--- src/rtl/ucsbece154b_icache_pkg.sv ---
// Shared definitions for the instruction cache: FSM states and address-field widths.
package ucsbece154b_icache_pkg;

    localparam int XLEN            = 32;
    localparam int NUM_SETS_DEF    = 8;
    localparam int NUM_WAYS_DEF    = 2;
    localparam int BLOCK_WORDS_DEF = 4;

    typedef enum logic [1:0] {
        S_IDLE    = 2'd0,
        S_REQ     = 2'd1,
        S_FILL    = 2'd2,
        S_DELIVER = 2'd3
    } state_t;

    function automatic int off_w(input int block_words);
        return $clog2(block_words);
    endfunction

    function automatic int idx_w(input int num_sets);
        return $clog2(num_sets);
    endfunction

    function automatic int tag_w(input int num_sets, input int block_words);
        return XLEN - idx_w(num_sets) - off_w(block_words) - 2;
    endfunction

    function automatic int way_w(input int num_ways);
        return (num_ways > 1) ? $clog2(num_ways) : 1;
    endfunction

    localparam int OFF_W = off_w(BLOCK_WORDS_DEF);
    localparam int IDX_W = idx_w(NUM_SETS_DEF);
    localparam int TAG_W = tag_w(NUM_SETS_DEF, BLOCK_WORDS_DEF);

endpackage

--- src/rtl/ucsbece154b_icache_way.sv ---
// One cache way: valid/tag/data arrays with a combinational lookup port and a
// whole-block install port.
module ucsbece154b_icache_way #(
    parameter int NUM_SETS    = 8,
    parameter int BLOCK_WORDS = 4,
    parameter int IDX_BITS    = 3,
    parameter int OFF_BITS    = 2,
    parameter int TAG_BITS    = 25
) (
    input  logic                         clk,
    input  logic                         reset,
    input  logic [IDX_BITS-1:0]          lookup_index,
    input  logic [TAG_BITS-1:0]          lookup_tag,
    input  logic [OFF_BITS-1:0]          lookup_offset,
    output logic                         hit,
    output logic [31:0]                  word,
    input  logic [IDX_BITS-1:0]          probe_index,
    output logic                         probe_valid,
    input  logic                         install_en,
    input  logic [IDX_BITS-1:0]          install_index,
    input  logic [TAG_BITS-1:0]          install_tag,
    input  logic [BLOCK_WORDS-1:0][31:0] install_block
);

    logic [NUM_SETS-1:0]          valid_q;
    logic [TAG_BITS-1:0]          tag_q  [NUM_SETS];
    logic [BLOCK_WORDS-1:0][31:0] data_q [NUM_SETS];

    always_ff @(posedge clk or negedge reset) begin
        if (!reset) begin
            valid_q <= '0;
        end else if (install_en) begin
            valid_q[install_index] <= 1'b1;
        end
    end

    // NOTE: tag/data arrays carry no reset; valid_q gates every use, so they can map to RAM.
    always_ff @(posedge clk) begin
        if (install_en) begin
            tag_q[install_index]  <= install_tag;
            data_q[install_index] <= install_block;
        end
    end

    assign hit         = valid_q[lookup_index] && (tag_q[lookup_index] == lookup_tag);
    assign word        = data_q[lookup_index][lookup_offset];
    assign probe_valid = valid_q[probe_index];

endmodule

--- src/rtl/ucsbece154b_icache.sv ---
// Set-associative instruction cache: one-cycle hits, burst refill on miss, and
// suppression of the refilled instruction when the core mispredicts mid-refill.
module ucsbece154b_icache
    import ucsbece154b_icache_pkg::*;
#(
    parameter int NUM_SETS    = NUM_SETS_DEF,
    parameter int NUM_WAYS    = NUM_WAYS_DEF,
    parameter int BLOCK_WORDS = BLOCK_WORDS_DEF
) (
    input  logic        clk,
    input  logic        reset,
    input  logic        ReadEnable,
    input  logic [31:0] ReadAddress,
    input  logic        Misprediction,
    output logic [31:0] Instruction,
    output logic        Ready,
    output logic [31:0] MemReadAddress,
    output logic        MemReadRequest,
    input  logic        Busy,
    input  logic [31:0] MemDataIn,
    input  logic        MemDataReady
);

    localparam int OFF_BITS = off_w(BLOCK_WORDS);
    localparam int IDX_BITS = idx_w(NUM_SETS);
    localparam int TAG_BITS = tag_w(NUM_SETS, BLOCK_WORDS);
    localparam int WAY_BITS = way_w(NUM_WAYS);

    localparam logic [OFF_BITS-1:0] LAST_BEAT = OFF_BITS'(BLOCK_WORDS - 1);
    localparam logic [WAY_BITS-1:0] LAST_WAY  = WAY_BITS'(NUM_WAYS - 1);

    typedef logic [BLOCK_WORDS-1:0][31:0] block_t;

    logic [OFF_BITS-1:0] lk_off;
    logic [IDX_BITS-1:0] lk_idx;
    logic [TAG_BITS-1:0] lk_tag;
    logic [1:0]          unused_byte_off;

    assign lk_off          = ReadAddress[OFF_BITS+1:2];
    assign lk_idx          = ReadAddress[OFF_BITS+2 +: IDX_BITS];
    assign lk_tag          = ReadAddress[31 -: TAG_BITS];
    assign unused_byte_off = ReadAddress[1:0];

    state_t              state_q;
    logic                abort_q;
    logic [OFF_BITS-1:0] beat_q;
    logic [TAG_BITS-1:0] req_tag_q;
    logic [IDX_BITS-1:0] req_idx_q;
    logic [OFF_BITS-1:0] req_off_q;
    block_t              line_buf_q;
    logic [WAY_BITS-1:0] rr_q [NUM_SETS];

    logic [NUM_WAYS-1:0] way_hit;
    logic [NUM_WAYS-1:0] way_valid;
    logic [31:0]         way_word [NUM_WAYS];
    logic                hit;
    logic [31:0]         hit_word;
    logic                install_en;
    block_t              fill_block;
    logic [WAY_BITS-1:0] victim;
    logic                victim_free;

    assign install_en = (state_q == S_FILL) && MemDataReady && (beat_q == LAST_BEAT);

    for (genvar w = 0; w < NUM_WAYS; w++) begin : g_way
        ucsbece154b_icache_way #(
            .NUM_SETS    (NUM_SETS),
            .BLOCK_WORDS (BLOCK_WORDS),
            .IDX_BITS    (IDX_BITS),
            .OFF_BITS    (OFF_BITS),
            .TAG_BITS    (TAG_BITS)
        ) u_way (
            .clk           (clk),
            .reset         (reset),
            .lookup_index  (lk_idx),
            .lookup_tag    (lk_tag),
            .lookup_offset (lk_off),
            .hit           (way_hit[w]),
            .word          (way_word[w]),
            .probe_index   (req_idx_q),
            .probe_valid   (way_valid[w]),
            .install_en    (install_en && (victim == WAY_BITS'(w))),
            .install_index (req_idx_q),
            .install_tag   (req_tag_q),
            .install_block (fill_block)
        );
    end

    // NOTE: every always_comb output gets a default first, so no path can infer a latch.
    always_comb begin
        hit      = |way_hit;
        hit_word = '0;
        for (int w = 0; w < NUM_WAYS; w++) begin
            if (way_hit[w]) hit_word = hit_word | way_word[w];
        end
    end

    // Descending scan so the lowest-index invalid way wins; otherwise round-robin.
    always_comb begin
        victim      = rr_q[req_idx_q];
        victim_free = 1'b0;
        for (int w = NUM_WAYS - 1; w >= 0; w--) begin
            if (!way_valid[w]) begin
                victim      = WAY_BITS'(w);
                victim_free = 1'b1;
            end
        end
    end

    always_comb begin
        fill_block                  = line_buf_q;
        fill_block[BLOCK_WORDS - 1] = MemDataIn;
    end

    // NOTE: sequential state uses non-blocking assignments so every register samples pre-edge values.
    always_ff @(posedge clk or negedge reset) begin
        if (!reset) begin
            state_q        <= S_IDLE;
            abort_q        <= 1'b0;
            beat_q         <= '0;
            req_tag_q      <= '0;
            req_idx_q      <= '0;
            req_off_q      <= '0;
            line_buf_q     <= '0;
            Ready          <= 1'b0;
            Instruction    <= '0;
            MemReadRequest <= 1'b0;
            MemReadAddress <= '0;
            for (int s = 0; s < NUM_SETS; s++) rr_q[s] <= '0;
        end else begin
            case (state_q)
                S_IDLE, S_DELIVER: begin
                    abort_q <= 1'b0;
                    state_q <= S_IDLE;
                    if (ReadEnable) begin
                        if (hit) begin
                            Ready       <= 1'b1;
                            Instruction <= hit_word;
                        end else begin
                            Ready          <= 1'b0;
                            req_tag_q      <= lk_tag;
                            req_idx_q      <= lk_idx;
                            req_off_q      <= lk_off;
                            MemReadRequest <= 1'b1;
                            MemReadAddress <= {lk_tag, lk_idx, {(OFF_BITS + 2){1'b0}}};
                            state_q        <= S_REQ;
                        end
                    end
                end
                S_REQ: begin
                    if (Misprediction) abort_q <= 1'b1;
                    if (!Busy) begin
                        MemReadRequest <= 1'b0;
                        beat_q         <= '0;
                        state_q        <= S_FILL;
                    end
                end
                S_FILL: begin
                    if (Misprediction) abort_q <= 1'b1;
                    if (MemDataReady) begin
                        line_buf_q[beat_q] <= MemDataIn;
                        beat_q             <= beat_q + 1'b1;
                        if (beat_q == LAST_BEAT) begin
                            state_q <= S_DELIVER;
                            if (!(abort_q || Misprediction)) begin
                                Ready       <= 1'b1;
                                Instruction <= fill_block[req_off_q];
                            end
                            if (!victim_free) begin
                                rr_q[req_idx_q] <= (rr_q[req_idx_q] == LAST_WAY) ? '0 : rr_q[req_idx_q] + 1'b1;
                            end
                        end
                    end
                end
                default: state_q <= S_IDLE;
            endcase
        end
    end

endmodule

--- config.mk ---
export PLATFORM = ihp-sg13g2
export DESIGN_NAME = ucsbece154b_icache
export DESIGN_NICKNAME = d
export VERILOG_FILES = /design/src/rtl/ucsbece154b_icache_pkg.sv /design/src/rtl/ucsbece154b_icache_way.sv /design/src/rtl/ucsbece154b_icache.sv
export SDC_FILE = /design/constraint.sdc
export NUM_CORES = 2
export LEC_CHECK = 0
export ABC_AREA = 1
export BUFFER_PORTS_ARGS = -buffer_cell sg13g2_buf_1
export CAP_MARGIN = 20
export CORE_MARGIN = 24
export CORE_UTILIZATION = 45
export CTS_BUF_LIST = sg13g2_buf_4
export CTS_CLUSTER_DIAMETER = 100
export DETAILED_ROUTE_END_ITERATION = 16
export PLACE_DENSITY = 0.65
export SLEW_MARGIN = 20
export SYNTH_ARGS = -nofsm -noshare
export SYNTH_HDL_FRONTEND = slang
export SYNTH_SLANG_ARGS = --single-unit
--- constraint.sdc ---
create_clock -name clk -period 2 [get_ports clk]
set_input_delay 0 -clock clk [delete_from_list [all_inputs] [get_ports clk]]
set_output_delay 0 -clock clk [all_outputs]
set_load 0.03 [all_outputs]
--- ihp-sg13g2_excerpts/config.mk ---
# From ihp-sg13g2/config.mk (excerpt)
# The design's config.mk overrides what is set with ?=.
export DONT_USE_CELLS += \
sg13g2_lgcp_1 \
sg13g2_sighold \
sg13g2_slgcp_1 \
sg13g2_dfrbp_2
export IO_PLACER_V ?= Metal2
export IO_PLACER_H ?= Metal3
export CORE_MARGIN ?= 17.5
export PLACE_DENSITY ?= 0.65
export MIN_ROUTING_LAYER    ?= Metal2
export MAX_ROUTING_LAYER    ?= Metal5
--- ihp-sg13g2_excerpts/tech.lef ---
# From ihp-sg13g2/lef/sg13g2_tech.lef (excerpt)
LAYER Metal2
  TYPE ROUTING ;
  DIRECTION VERTICAL ;
  PITCH 0.48 ;
  WIDTH 0.20 ;
END Metal2
LAYER Metal3
  TYPE ROUTING ;
  DIRECTION HORIZONTAL ;
  PITCH 0.42 ;
  WIDTH 0.20 ;
END Metal3
LAYER Metal4
  TYPE ROUTING ;
  DIRECTION VERTICAL ;
  PITCH 0.48 ;
  WIDTH 0.20 ;
END Metal4
LAYER Metal5
  TYPE ROUTING ;
  DIRECTION HORIZONTAL ;
  PITCH 0.42 ;
  WIDTH 0.20 ;
END Metal5
# From ihp-sg13g2/lef/sg13g2_stdcell.lef (excerpt)
SITE CoreSite
  CLASS CORE ;
  SIZE 0.48 BY 3.78 ;
END CoreSite
--- ihp-sg13g2_excerpts/setRC.tcl ---
# From ihp-sg13g2/setRC.tcl (excerpt)
# Resistance in kohm and capacitance in pF, per um of wire. Final timing uses extracted values instead.
set_layer_rc -layer Metal2 -resistance 2.53519E-03 -capacitance 1.69121E-04
set_layer_rc -layer Metal3 -resistance 1.54329E-03 -capacitance 1.82832E-04
set_layer_rc -layer Metal4 -resistance 6.31424E-04 -capacitance 1.66454E-04
set_layer_rc -layer Metal5 -resistance 6.84051E-04 -capacitance 8.57431E-05
set_wire_rc -signal -resistance 2.07259E-03 -capacitance 1.73072E-04
set_wire_rc -clock -resistance 2.48603E-03 -capacitance 1.44812E-04
--- ihp-sg13g2_excerpts/cells.lib ---
/* An excerpt, not the whole library; the values are those that the flow read. It holds, for a
   selection of cell families, the type with the most instances after synthesis. Some cells of the
   worst setup path after layout are included. Delay tables are given for some arcs of that path,
   cut to the rows and columns near its slews and loads. Where several tables fit an arc's edges,
   the slowest sets its delay; tables that set no delay on this path are left out. Other cells,
   attributes and tables are omitted. */
/* ihp-sg13g2/lib/sg13g2_stdcell_typ_1p20V_25C.lib */
library (sg13g2_stdcell_typ_1p20V_25C) {
  delay_model : table_lookup;
  capacitive_load_unit (1,pf);
  leakage_power_unit : "1pW";
  time_unit : "1ns";
  voltage_unit : "1V";
  nom_temperature : 25;
  nom_voltage : 1.2;
  operating_conditions (sg13g2_stdcell_typ_1p20V_25C) {
    process : 1;
    temperature : 25;
    voltage : 1.2;
  }
  lu_table_template (TIMING_DELAY_7x7ds1) {
    variable_1 : input_net_transition;
    variable_2 : total_output_net_capacitance;
  }
  cell (sg13g2_a22oi_1) {
    area : 10.8486;
    pin (Y) {
      direction : "output";
      function : "!((A1*A2)+(B1*B2))";
      timing () {
        related_pin : "A2";
        timing_sense : negative_unate;
        timing_type : combinational;
        when : "(A1 * B1)";
        cell_rise (TIMING_DELAY_7x7ds1) {
          index_1 ("0.0186, 0.0966");
          index_2 ("0.001, 0.0234, 0.039");
          values ( \
            "0.0613914, 0.19217, 0.281642", \
            "0.0914372, 0.225951, 0.315976" \
          );
        }
      }
    }
    pin (A1) {
      direction : "input";
      capacitance : 0.00310361;
      rise_capacitance : 0.00308057;
      fall_capacitance : 0.00312665;
    }
    pin (A2) {
      direction : "input";
      capacitance : 0.00309569;
      rise_capacitance : 0.00314706;
      fall_capacitance : 0.00304433;
    }
    pin (B1) {
      direction : "input";
      capacitance : 0.00303787;
      rise_capacitance : 0.00317505;
      fall_capacitance : 0.0029007;
    }
    pin (B2) {
      direction : "input";
      capacitance : 0.00301539;
      rise_capacitance : 0.00307879;
      fall_capacitance : 0.002952;
    }
  }
  cell (sg13g2_and2_2) {
    area : 10.8864;
    pin (X) {
      direction : "output";
      function : "(A*B)";
      timing () {
        related_pin : "A";
        timing_sense : positive_unate;
        timing_type : combinational;
        cell_rise (TIMING_DELAY_7x7ds1) {
          index_1 ("0.0186, 0.0966");
          index_2 ("0.001, 0.0468");
          values ( \
            "0.0820807, 0.159907", \
            "0.118442, 0.19711" \
          );
        }
      }
    }
    pin (A) {
      direction : "input";
      capacitance : 0.00253864;
      rise_capacitance : 0.00254264;
      fall_capacitance : 0.00253463;
    }
    pin (B) {
      direction : "input";
      capacitance : 0.00255322;
      rise_capacitance : 0.00261141;
      fall_capacitance : 0.00249503;
    }
  }
  cell (sg13g2_buf_2) {
    area : 9.072;
    pin (X) {
      direction : "output";
      function : "A";
      timing () {
        related_pin : "A";
        timing_sense : positive_unate;
        timing_type : combinational;
        cell_fall (TIMING_DELAY_7x7ds1) {
          index_1 ("0.0186, 0.0966");
          index_2 ("0.001, 0.0468, 0.078");
          values ( \
            "0.0610477, 0.122568, 0.157706", \
            "0.0973287, 0.160149, 0.195372" \
          );
        }
      }
    }
    pin (A) {
      direction : "input";
      capacitance : 0.00261926;
      rise_capacitance : 0.002663;
      fall_capacitance : 0.00257552;
    }
  }
  cell (sg13g2_dfrbpq_1) {
    area : 48.9888;
    cell_leakage_power : 510.516;
    pin (Q) {
      direction : "output";
      function : "IQ";
    }
    pin (CLK) {
      direction : "input";
      capacitance : 0.00276968;
      rise_capacitance : 0.00296935;
      fall_capacitance : 0.00253673;
    }
    pin (D) {
      direction : "input";
      capacitance : 0.00141962;
      rise_capacitance : 0.00140953;
      fall_capacitance : 0.00142972;
    }
    pin (RESET_B) {
      direction : "input";
      capacitance : 0.00508666;
      rise_capacitance : 0.00509659;
      fall_capacitance : 0.00507838;
    }
    ff (IQ,IQN) {
      clear : "RESET_B'";
      clocked_on : "CLK";
      next_state : "D";
    }
  }
  cell (sg13g2_dfrbpq_2) {
    area : 50.8032;
    pin (Q) {
      direction : "output";
      function : "IQ";
      timing () {
        related_pin : "CLK";
        timing_sense : non_unate;
        timing_type : rising_edge;
        cell_rise (TIMING_DELAY_7x7ds1) {
          index_1 ("0.0186, 0.0966, 0.174");
          index_2 ("0.001, 0.0468");
          values ( \
            "0.167479, 0.239245", \
            "0.205028, 0.276785", \
            "0.230715, 0.302456" \
          );
        }
      }
    }
    pin (CLK) {
      direction : "input";
      capacitance : 0.00277906;
      rise_capacitance : 0.00297907;
      fall_capacitance : 0.00254571;
    }
    pin (D) {
      direction : "input";
      capacitance : 0.00142328;
      rise_capacitance : 0.00141333;
      fall_capacitance : 0.00143324;
    }
    pin (RESET_B) {
      direction : "input";
      capacitance : 0.00513072;
      rise_capacitance : 0.00514108;
      fall_capacitance : 0.00512209;
    }
    ff (IQ,IQN) {
      clear : "RESET_B'";
      clocked_on : "CLK";
      next_state : "D";
    }
  }
  cell (sg13g2_nand2_1) {
    area : 7.2576;
    cell_leakage_power : 81.2456;
    pin (Y) {
      direction : "output";
      function : "!(A*B)";
    }
    pin (A) {
      direction : "input";
      capacitance : 0.00288593;
      rise_capacitance : 0.00292764;
      fall_capacitance : 0.00284422;
    }
    pin (B) {
      direction : "input";
      capacitance : 0.00297812;
      rise_capacitance : 0.00309603;
      fall_capacitance : 0.0028602;
    }
  }
  cell (sg13g2_nand2_2) {
    area : 10.8864;
    pin (Y) {
      direction : "output";
      function : "!(A*B)";
      timing () {
        related_pin : "B";
        timing_sense : negative_unate;
        timing_type : combinational;
        cell_rise (TIMING_DELAY_7x7ds1) {
          index_1 ("0.0186, 0.0966, 0.174");
          index_2 ("0.001, 0.0468");
          values ( \
            "0.0246127, 0.0903247", \
            "0.0487727, 0.133504", \
            "0.0611994, 0.168046" \
          );
        }
      }
    }
    pin (A) {
      direction : "input";
      capacitance : 0.00559162;
      rise_capacitance : 0.00568422;
      fall_capacitance : 0.00549903;
    }
    pin (B) {
      direction : "input";
      capacitance : 0.00571313;
      rise_capacitance : 0.00595231;
      fall_capacitance : 0.00547395;
    }
  }
  cell (sg13g2_nor3_2) {
    area : 16.3296;
    pin (Y) {
      direction : "output";
      function : "!(A+B+C)";
      timing () {
        related_pin : "B";
        timing_sense : negative_unate;
        timing_type : combinational;
        cell_fall (TIMING_DELAY_7x7ds1) {
          index_1 ("0.0186, 0.0966, 0.174");
          index_2 ("0.001, 0.0468");
          values ( \
            "0.0259962, 0.0790378", \
            "0.0530125, 0.125909", \
            "0.0680966, 0.161696" \
          );
        }
      }
    }
    pin (A) {
      direction : "input";
      capacitance : 0.00575969;
      rise_capacitance : 0.00569391;
      fall_capacitance : 0.00582547;
    }
    pin (B) {
      direction : "input";
      capacitance : 0.0057518;
      rise_capacitance : 0.00575015;
      fall_capacitance : 0.00575344;
    }
    pin (C) {
      direction : "input";
      capacitance : 0.00557185;
      rise_capacitance : 0.00574315;
      fall_capacitance : 0.00540054;
    }
  }
  cell (sg13g2_o21ai_1) {
    area : 9.072;
    cell_leakage_power : 126.64;
    pin (Y) {
      direction : "output";
      function : "!((A1+A2)*B1)";
    }
    pin (A1) {
      direction : "input";
      capacitance : 0.00337155;
      rise_capacitance : 0.00346418;
      fall_capacitance : 0.00327892;
    }
    pin (A2) {
      direction : "input";
      capacitance : 0.0033406;
      rise_capacitance : 0.00352754;
      fall_capacitance : 0.00315366;
    }
    pin (B1) {
      direction : "input";
      capacitance : 0.00320963;
      rise_capacitance : 0.00329962;
      fall_capacitance : 0.00311964;
    }
  }
}
After elaboration in Yosys (flattened, before gate mapping)
Memories as Yosys holds them, arrays and structs flattened.
Cells that the tools add are included.
Widths: inputs -> output; s select.
- latch bits: 0
- logic and storage cells: 148
- register bits: 249
- output and inout bits: 66
- memories kept: 4
- bits of input ports: 70
- bits in read-only memories: 0
- RAM bits: 2448
- memories (memory ; depth ; bits a word ; rd ports ; clocked after memory_dff ; wr ports ; line ; text):
    g_way[0].u_way.data_q ; 8 ; 128 ; 1 ; 0 ; 1 ; ucsbece154b_icache_way.sv:27 ; logic [BLOCK_WORDS-1:0][31:0] data_q [NUM_SETS];
    g_way[1].u_way.data_q ; 8 ; 128 ; 1 ; 0 ; 1 ; ucsbece154b_icache_way.sv:27 ;
    g_way[0].u_way.tag_q ; 8 ; 25 ; 1 ; 0 ; 1 ; ucsbece154b_icache_way.sv:26 ; logic [TAG_BITS-1:0] tag_q [NUM_SETS];
    g_way[1].u_way.tag_q ; 8 ; 25 ; 1 ; 0 ; 1 ; ucsbece154b_icache_way.sv:26 ;
- bitwise operators: 7
- multiplexer cells: 63
- divide/modulo/power cells: 0
- add/sub/neg operators: 2
- reductions and logical operators: 25
- equality and inequality tests: 14
- shift operators: 0
- multipliers: 0
- $lt $le $gt $ge: 9
- operator list (kind ; number):
    $mux 32 ; 11
    $bmux 32 s2 ; 3
    $bwmux 128 ; 1
    $demux 32 s2 ; 1
    $pmux 32 s2 ; 1
    $eq 25x25->1 ; 2
    $or 32x32->32 ; 1
    $mux 1 ; 28
    $or 8x8->8 ; 2
    $bmux 1 s3 ; 5
    $ne 2x2->1 const B ; 6
    $mux 2 ; 5
    $logic_and 1x1->1 ; 9
    $lt 2x3->1 const B ; 3
    $reduce_and 3->1 ; 3
    $bwmux 8 ; 1
    $lt 3x4->1 const B ; 2
    $reduce_and 4->1 ; 2
    $demux 1 s3 ; 2
    $eq 2x2->1 const B ; 3
    $pmux 1 s2 ; 3
    $pmux 2 s3 ; 1
    $reduce_and 6->1 ; 1
    $reduce_bool 2->1 ; 3
    other kinds (16) ; 21

Depth between registers and ports, before layout
- word-level depth: 10
- depth in mapped cells: 23

Hierarchy
A second synthesis with hierarchy kept.
- cell total of the unflattened synthesis: 14691
- area total of the unflattened synthesis: 238587.1 µm²
- by module, submodules not included (module ; times used ; sequential area each (µm²) ; cells an instance ; area an instance (µm²)):
    ucsbece154b_icache_way (g_way[1].u_way) ; 1 ; 60354.2 ; 6833 ; 111249.6
    ucsbece154b_icache_way (g_way[0].u_way) ; 1 ; 60354.2 ; 6775 ; 111229.3
    ucsbece154b_icache ; 1 ; 8475.1 ; 1083 ; 16108.2

Worst setup path before layout
OpenSTA, ideal clock, no wires.
- path kind: reg2reg
- from: register req_idx_q[0]
- to: memory g_way[0].u_way.data_q[7][100] (netlist bit)
- cell stages (with the launch flop): 17
- arrival: 1.519 ns
- slack: 0.353 ns
- setup time: 0.128 ns
- period minus slack after synthesis: 1.647 ns
- required time: 1.872 ns
- path through: dfrbpq_1 > buf_4 > nor3_1 > buf_2 > a22oi_1 > nand2_1 > nor4_2 > nand2_2 > nand2_1 > and2_1 > buf_8 > nand2_1 > buf_4 > buf_8 > buf_8 > buf_8 > o21ai_1
- word-level cells in the longest chain between the ends: 10
- RTL lines (what ; line ; text):
    start: declaration ; ucsbece154b_icache.sv:48 ; logic [IDX_BITS-1:0] req_idx_q;
    start signal: assignment ; ucsbece154b_icache.sv:142 ; req_idx_q <= lk_idx;
    $not 3->4 (implied by the code) ; ucsbece154b_icache.sv:100 ; victim = rr_q[req_idx_q];
    $bmux 1 s3 ; ucsbece154b_icache.sv:100 ;
    $mux 1 (implied by the code) (2 in a row) ; ucsbece154b_icache.sv:100 ;
    $mux 1 (2 in a row) ; ucsbece154b_icache.sv:103 ; if (!way_valid[w]) begin
    $not 1->1 ; ucsbece154b_icache.sv:82 ; .install_en (install_en && (victim == WAY_BITS'(w))),
    $logic_and 1x1->1 ; ucsbece154b_icache.sv:82 ;
    $mux 1 ; ucsbece154b_icache_way.sv:39 ; if (install_en) begin
    $mux 1 (implied by the code) ; ucsbece154b_icache_way.sv:41 ; data_q[install_index] <= install_block;
    end: declaration ; ucsbece154b_icache_way.sv:27 ;
Several ways; a longest one is shown, not always the timed one. The select of a mux whose other input is x is not followed.

Use of the excerpt's cells after synthesis
- instances and area (library cell ; number ; total area (µm²)):
    o21ai_1 ; 3169 ; 28749.2
    nand2_1 ; 3068 ; 22266.3
    dfrbpq_1 ; 2637 ; 129183.5
    buf_2 ; 276 ; 2503.9
    nand2_2 ; 142 ; 1545.9
    a22oi_1 ; 15 ; 162.7
    nor3_2 ; 2 ; 32.7
    other types (29) ; 5879 ; 60085.7
    total ; 15188 ; 244529.7

Cell delays on the worst setup path of the routed design
Loads are pin plus wire capacitance. Wire resistance can move a delay away from a plain table lookup.
- path kind: reg2reg
- clock arrival at the launching flip-flop: 0.8624 ns
- arc by arc (library cell ; arc ; edge in and out ; input wire delay (ns) ; input slew (ns) ; output load (pF) ; cell delay (ns)):
    dfrbpq_2 ; CLK to Q ; rise to rise ; 0.0000 ; 0.0560 ; 0.0420 ; 0.2492
    buf_2 ; A to X ; rise to rise ; 0.0006 ; 0.0951 ; 0.0080 ; 0.1036
    nor3_2 ; B to Y ; rise to fall ; 0.0001 ; 0.0308 ; 0.0139 ; 0.0460
    buf_2 ; A to X ; fall to fall ; 0.0002 ; 0.0407 ; 0.0262 ; 0.1049
    a22oi_1 ; A2 to Y ; fall to rise ; 0.0010 ; 0.0524 ; 0.0072 ; 0.1110
    nand4_1 ; C to Y ; rise to fall ; 0.0001 ; 0.1004 ; 0.0126 ; 0.2003
    buf_1 ; A to X ; fall to fall ; 0.0002 ; 0.1746 ; 0.0061 ; 0.1186
    nand2_2 ; B to Y ; fall to rise ; 0.0000 ; 0.0332 ; 0.0048 ; 0.0349
    and2_2 ; A to X ; rise to rise ; 0.0000 ; 0.0322 ; 0.0463 ; 0.1649
    buf_2 ; A to X ; rise to rise ; 0.0003 ; 0.1069 ; 0.0070 ; 0.1060
    nand2_2 ; A to Y ; rise to fall ; 0.0001 ; 0.0297 ; 0.0236 ; 0.0817
    buf_1 ; A to X ; fall to fall ; 0.0001 ; 0.0839 ; 0.0062 ; 0.0932
    buf_2 ; A to X ; fall to fall ; 0.0000 ; 0.0303 ; 0.0162 ; 0.0869
    buf_8 ; A to X ; fall to fall ; 0.0003 ; 0.0370 ; 0.0269 ; 0.0808
    buf_16 ; A to X ; fall to fall ; 0.0005 ; 0.0257 ; 0.1152 ; 0.0831
    buf_1 ; A to X ; fall to fall ; 0.0009 ; 0.0371 ; 0.0568 ; 0.1898
    o21ai_1 ; A2 to Y ; fall to rise ; 0.0009 ; 0.1796 ; 0.0043 ; 0.1359
- arrival: 2.8587 ns
- required time: 2.7347 ns
- slack: -0.1240 ns

==> flow_summary.json <==
{
  "viasPerCell": 5.86,
  "antenna_found_initial": 17,
  "power_leakage_nw": 17100,
  "critPathKind": "reg -> reg",
  "cp_slowest_cell": "dfrbpq_2",
  "synthTopCellsByCount": "o21ai_1, nand2_1, dfrbpq_1, nand3_1, nand2b_1",
  "regArea_um2": 129000,
  "grt_pass1_vias": 113000,
  "drv_slew": 0,
  "totalWireLength_um": 594000,
  "synthCells": 15200,
  "dpl.hpwl_um": 460000,
  "cp_data_arrival_time_ps": 2860,
  "clock-skew-final_ps": 83.5,
  "end_kind": "register",
  "yosysMostFrequentCell": "o21ai_1",
  "syn2layout_area_growth_pct": 19.5,
  "hold_path_class": "in -> reg",
  "combPwrFrac_pct": 17.1,
  "initial_core_util_pct": 45.3,
  "ys.flop_type": "dfrbpq_1",
  "io_pins": 136,
  "rows": 194,
  "grt_pass1_wl_um": 859000,
  "power_frac_clock_pct": 16.6,
  "fin_crit_sh_pct": 106,
  "placed_cells": 19000,
  "nNetsFinal": 19800,
  "total_power_mw": 126,
  "max_slew_margin_pct": 77.4,
  "r2r_setup_slack_ps": -120,
  "ant_nets": 0,
  "io_buffer_count": 129,
  "switching_share_pct": 23.3,
  "rsz0062_at_grt": "true",
  "violations": "max-fanout violations, negative setup slack",
  "cts_tree": "done",
  "cpMostUsedCell": "buf_2",
  "p_int_mw": 97.0,
  "grt_usage_pct": 11.8,
  "firstDrtPassIters": 5,
  "cts.clk_slew.worst_paths_ps": 60,
  "route.vias.total": 116000,
  "hold_viol_final": 0,
  "setup_violations": 495,
  "crit_path_max_fanout": 8,
  "synth_comb_area_leader": "simple AND/OR/NAND/NOR gates",
  "cts-root-buf": "buf_4",
  "multi_input_area_um2": 89500,
  "power.density_nw_per_um2": 433,
  "path_buf_inv": 9,
  "grt_overflow": 0,
  "place_area_um2": 274000,
  "status": "finished, violations left",
  "die_w_um": 785,
  "die_area_um2": 616000,
  "numClockSinks": 2637,
  "muxShareOfSynthArea_pct": 0,
  "drv_fanout": 4,
  "fmax_mhz": 471,
  "die_h_um": 785,
  "gp_congestion": 0.507,
  "worst_slew_pin_slew_ps": 567,
  "pwr-share-seq_pct": 66.4,
  "critPathMaxStageDelay_ps": 250,
  "crit_chain": "buf_2, nor3_2, buf_2, a22oi_1, nand4_1, buf_1, nand2_2, and2_2, buf_2, nand2_2, buf_1, buf_2, buf_8, buf_16, buf_1, o21ai_1",
  "ir_drop_v": 0.0232,
  "cp-start-kind": "register",
  "setup_slack_ps": -124,
  "design_area_um2": 292000,
  "grt_max_degree": 17,
  "clk_latency_ps": 890,
  "pre_cts_ws_ps": -553,
  "drt_iter0_drc": 7000,
  "cts_buffers": 400,
  "final_cells": 19800,
  "finalCriticalPeriod_ps": 2120,
  "synth_top_area_share_pct": 52.8,
  "htree_levels": 6,
  "drive_gt1_share_pct": 11.4,
  "fin_tns_setup_ps": -14540,
  "yosysWarningCount": 1,
  "cts_buffer_depth": 4,
  "core_um2": 540000,
  "yosys.area_share.simple_pct": 21.2,
  "worstPathRequired_ps": 2730,
  "syn-cell-area_um2": 245000,
  "ys_ff_latch": 2637,
  "fill_cells": 30000,
  "p_switching_mw": 29.4,
  "post-synth-top-area-cell": "dfrbpq_1",
  "taps": 0,
  "yosysUniqueCellTypes": 36,
  "syn_avg_cell_area_um2": 16.1,
  "synthXorXnorAreaFrac_pct": 0.125,
  "path_delay_family": "buffers and inverters",
  "ys_seq_area_share_pct": 52.8,
  "routedWlPerCell_um": 30.1,
  "synth_compound_area_share_pct": 15.1,
  "synthTopCellsByArea": "dfrbpq_1, o21ai_1, nand2_1, nand3_1, nand2b_1",
  "cap_violations": 0,
  "drc_errors": 0
}
==> stage by stage <==
step,util (%),hold WS [ps]
after floorplan,-,97.0
after global placement,50.6,205
after detailed placement,50.7,208
after CTS,52.8,0.764
after global routing,54.1,3.13
final,54.1,198
==> per-layer routing <==
layer | routed length (um) | track usage (%) | vias to the layer above
Metal1 | - | - | 58800
Metal4 | 27500 | 0.502 | 77
Metal2 | 291000 | 27.1 | 53500
Metal5 | 546 | 0 | -
Metal3 | 275000 | 20.1 | 3324
==> power groups by stage <==
stage          clock network (mW)  logic, mW  registers, mW
3_5_place_dp                    0       20.4           85.1
5_1_grt                      22.7       23.8           84.3
2_1_floorplan                   0       13.6           84.2
6_report                     20.9       21.6           83.9
3_3_place_gp                    0       20.1           85.0
4_1_cts                      20.7       21.0           83.9
==> what timing repair did <==
item,in CTS,in global routing
setup buffers,34,100
endpoints found under the hold margin,815,27
cloned,0,0
hold buffers,164,18
gates resized for setup,188,578
endpoints found under the setup margin,2118,2276
pin swaps,13,46
==> layout by cell type, fill, tap and decap left out, types with 41 or more instances in the layout <==
cell type	netlist	layout
buf_1	357	1490
buf_4	528	817
nor2_2	31	41
a21oi_1	701	698
nor2b_1	57	56
nand2_1	3068	3014
nand2b_1	1294	1294
dlygate4sd3_1	0	182
inv_1	693	692
buf_16	61	285
nand2_2	142	196
nor2_1	169	159
dfrbpq_1	2637	2622
nand3_1	1453	1453
o21ai_1	3169	3169
a21o_1	85	85
buf_2	276	454
buf_8	285	386
tiehi	1	2448
==> path summary, 6_finish.rpt <==
check | start | end | depth (start not counted)
worst min register to register | g_way[0].u_way.data_q[7][51] | g_way[0].u_way.data_q[7][51] | 2
worst min-delay path | ReadAddress[3] | req_off_q[1] | 6
worst max-delay path | MemReadAddress[6] | g_way[0].u_way.tag_q[1][9] | 16
worst max register to register | MemReadAddress[6] | g_way[0].u_way.tag_q[1][9] | 16
min in group asynchronous | reset | req_tag_q[12] | 5
max in group asynchronous | reset | rr_q[3] | 7
==> worst reg2reg max path, stage delays in order (launching register included) <==
cell      delay (ps)
dfrbpq_2         250
buf_2            100
nor3_2            50
buf_2            110
a22oi_1          110
nand4_1          200
buf_1            120
nand2_2           30
and2_2           160
buf_2            110
nand2_2           80
buf_1             90
buf_2             90
buf_8             80
buf_16            80
buf_1            190
o21ai_1          140
==> sequential cells by signal (all words and copies together), names as in the netlist <==
signal	count
beat_q	2
g_way.u_way.data_q	2048
fill_block	96
MemReadAddress	1
req_tag_q	25
abort_q	1
state_q	2
Ready	1
g_way.u_way.tag_q	400
rr_q	8
MemReadRequest	1
req_idx_q	2
req_off_q	2
g_way.u_way.valid_q	16
Instruction	32
==> cell type report <==
cell class | count | area share [%]
multi-input combinational | 10300 | 30.6
antenna | 1 | 0.00186
clock inverter | 4 | 0.0118
tie | 2452 | 6.09
timing repair buffer | 3161 | 15.5
sequential | 2637 | 44.2
clock buffer | 453 | 2.25
inverter | 702 | 1.34
==> kinds of logic after synthesis <==
group,count (synthesis)
and+or+nand+nor,6305
AOI/OAI and AO/OA,4014
DFF,2637
buffers and inverters,2209
xor gates and xnor gates,21
other,2
(Power assumes the default switching activity.)
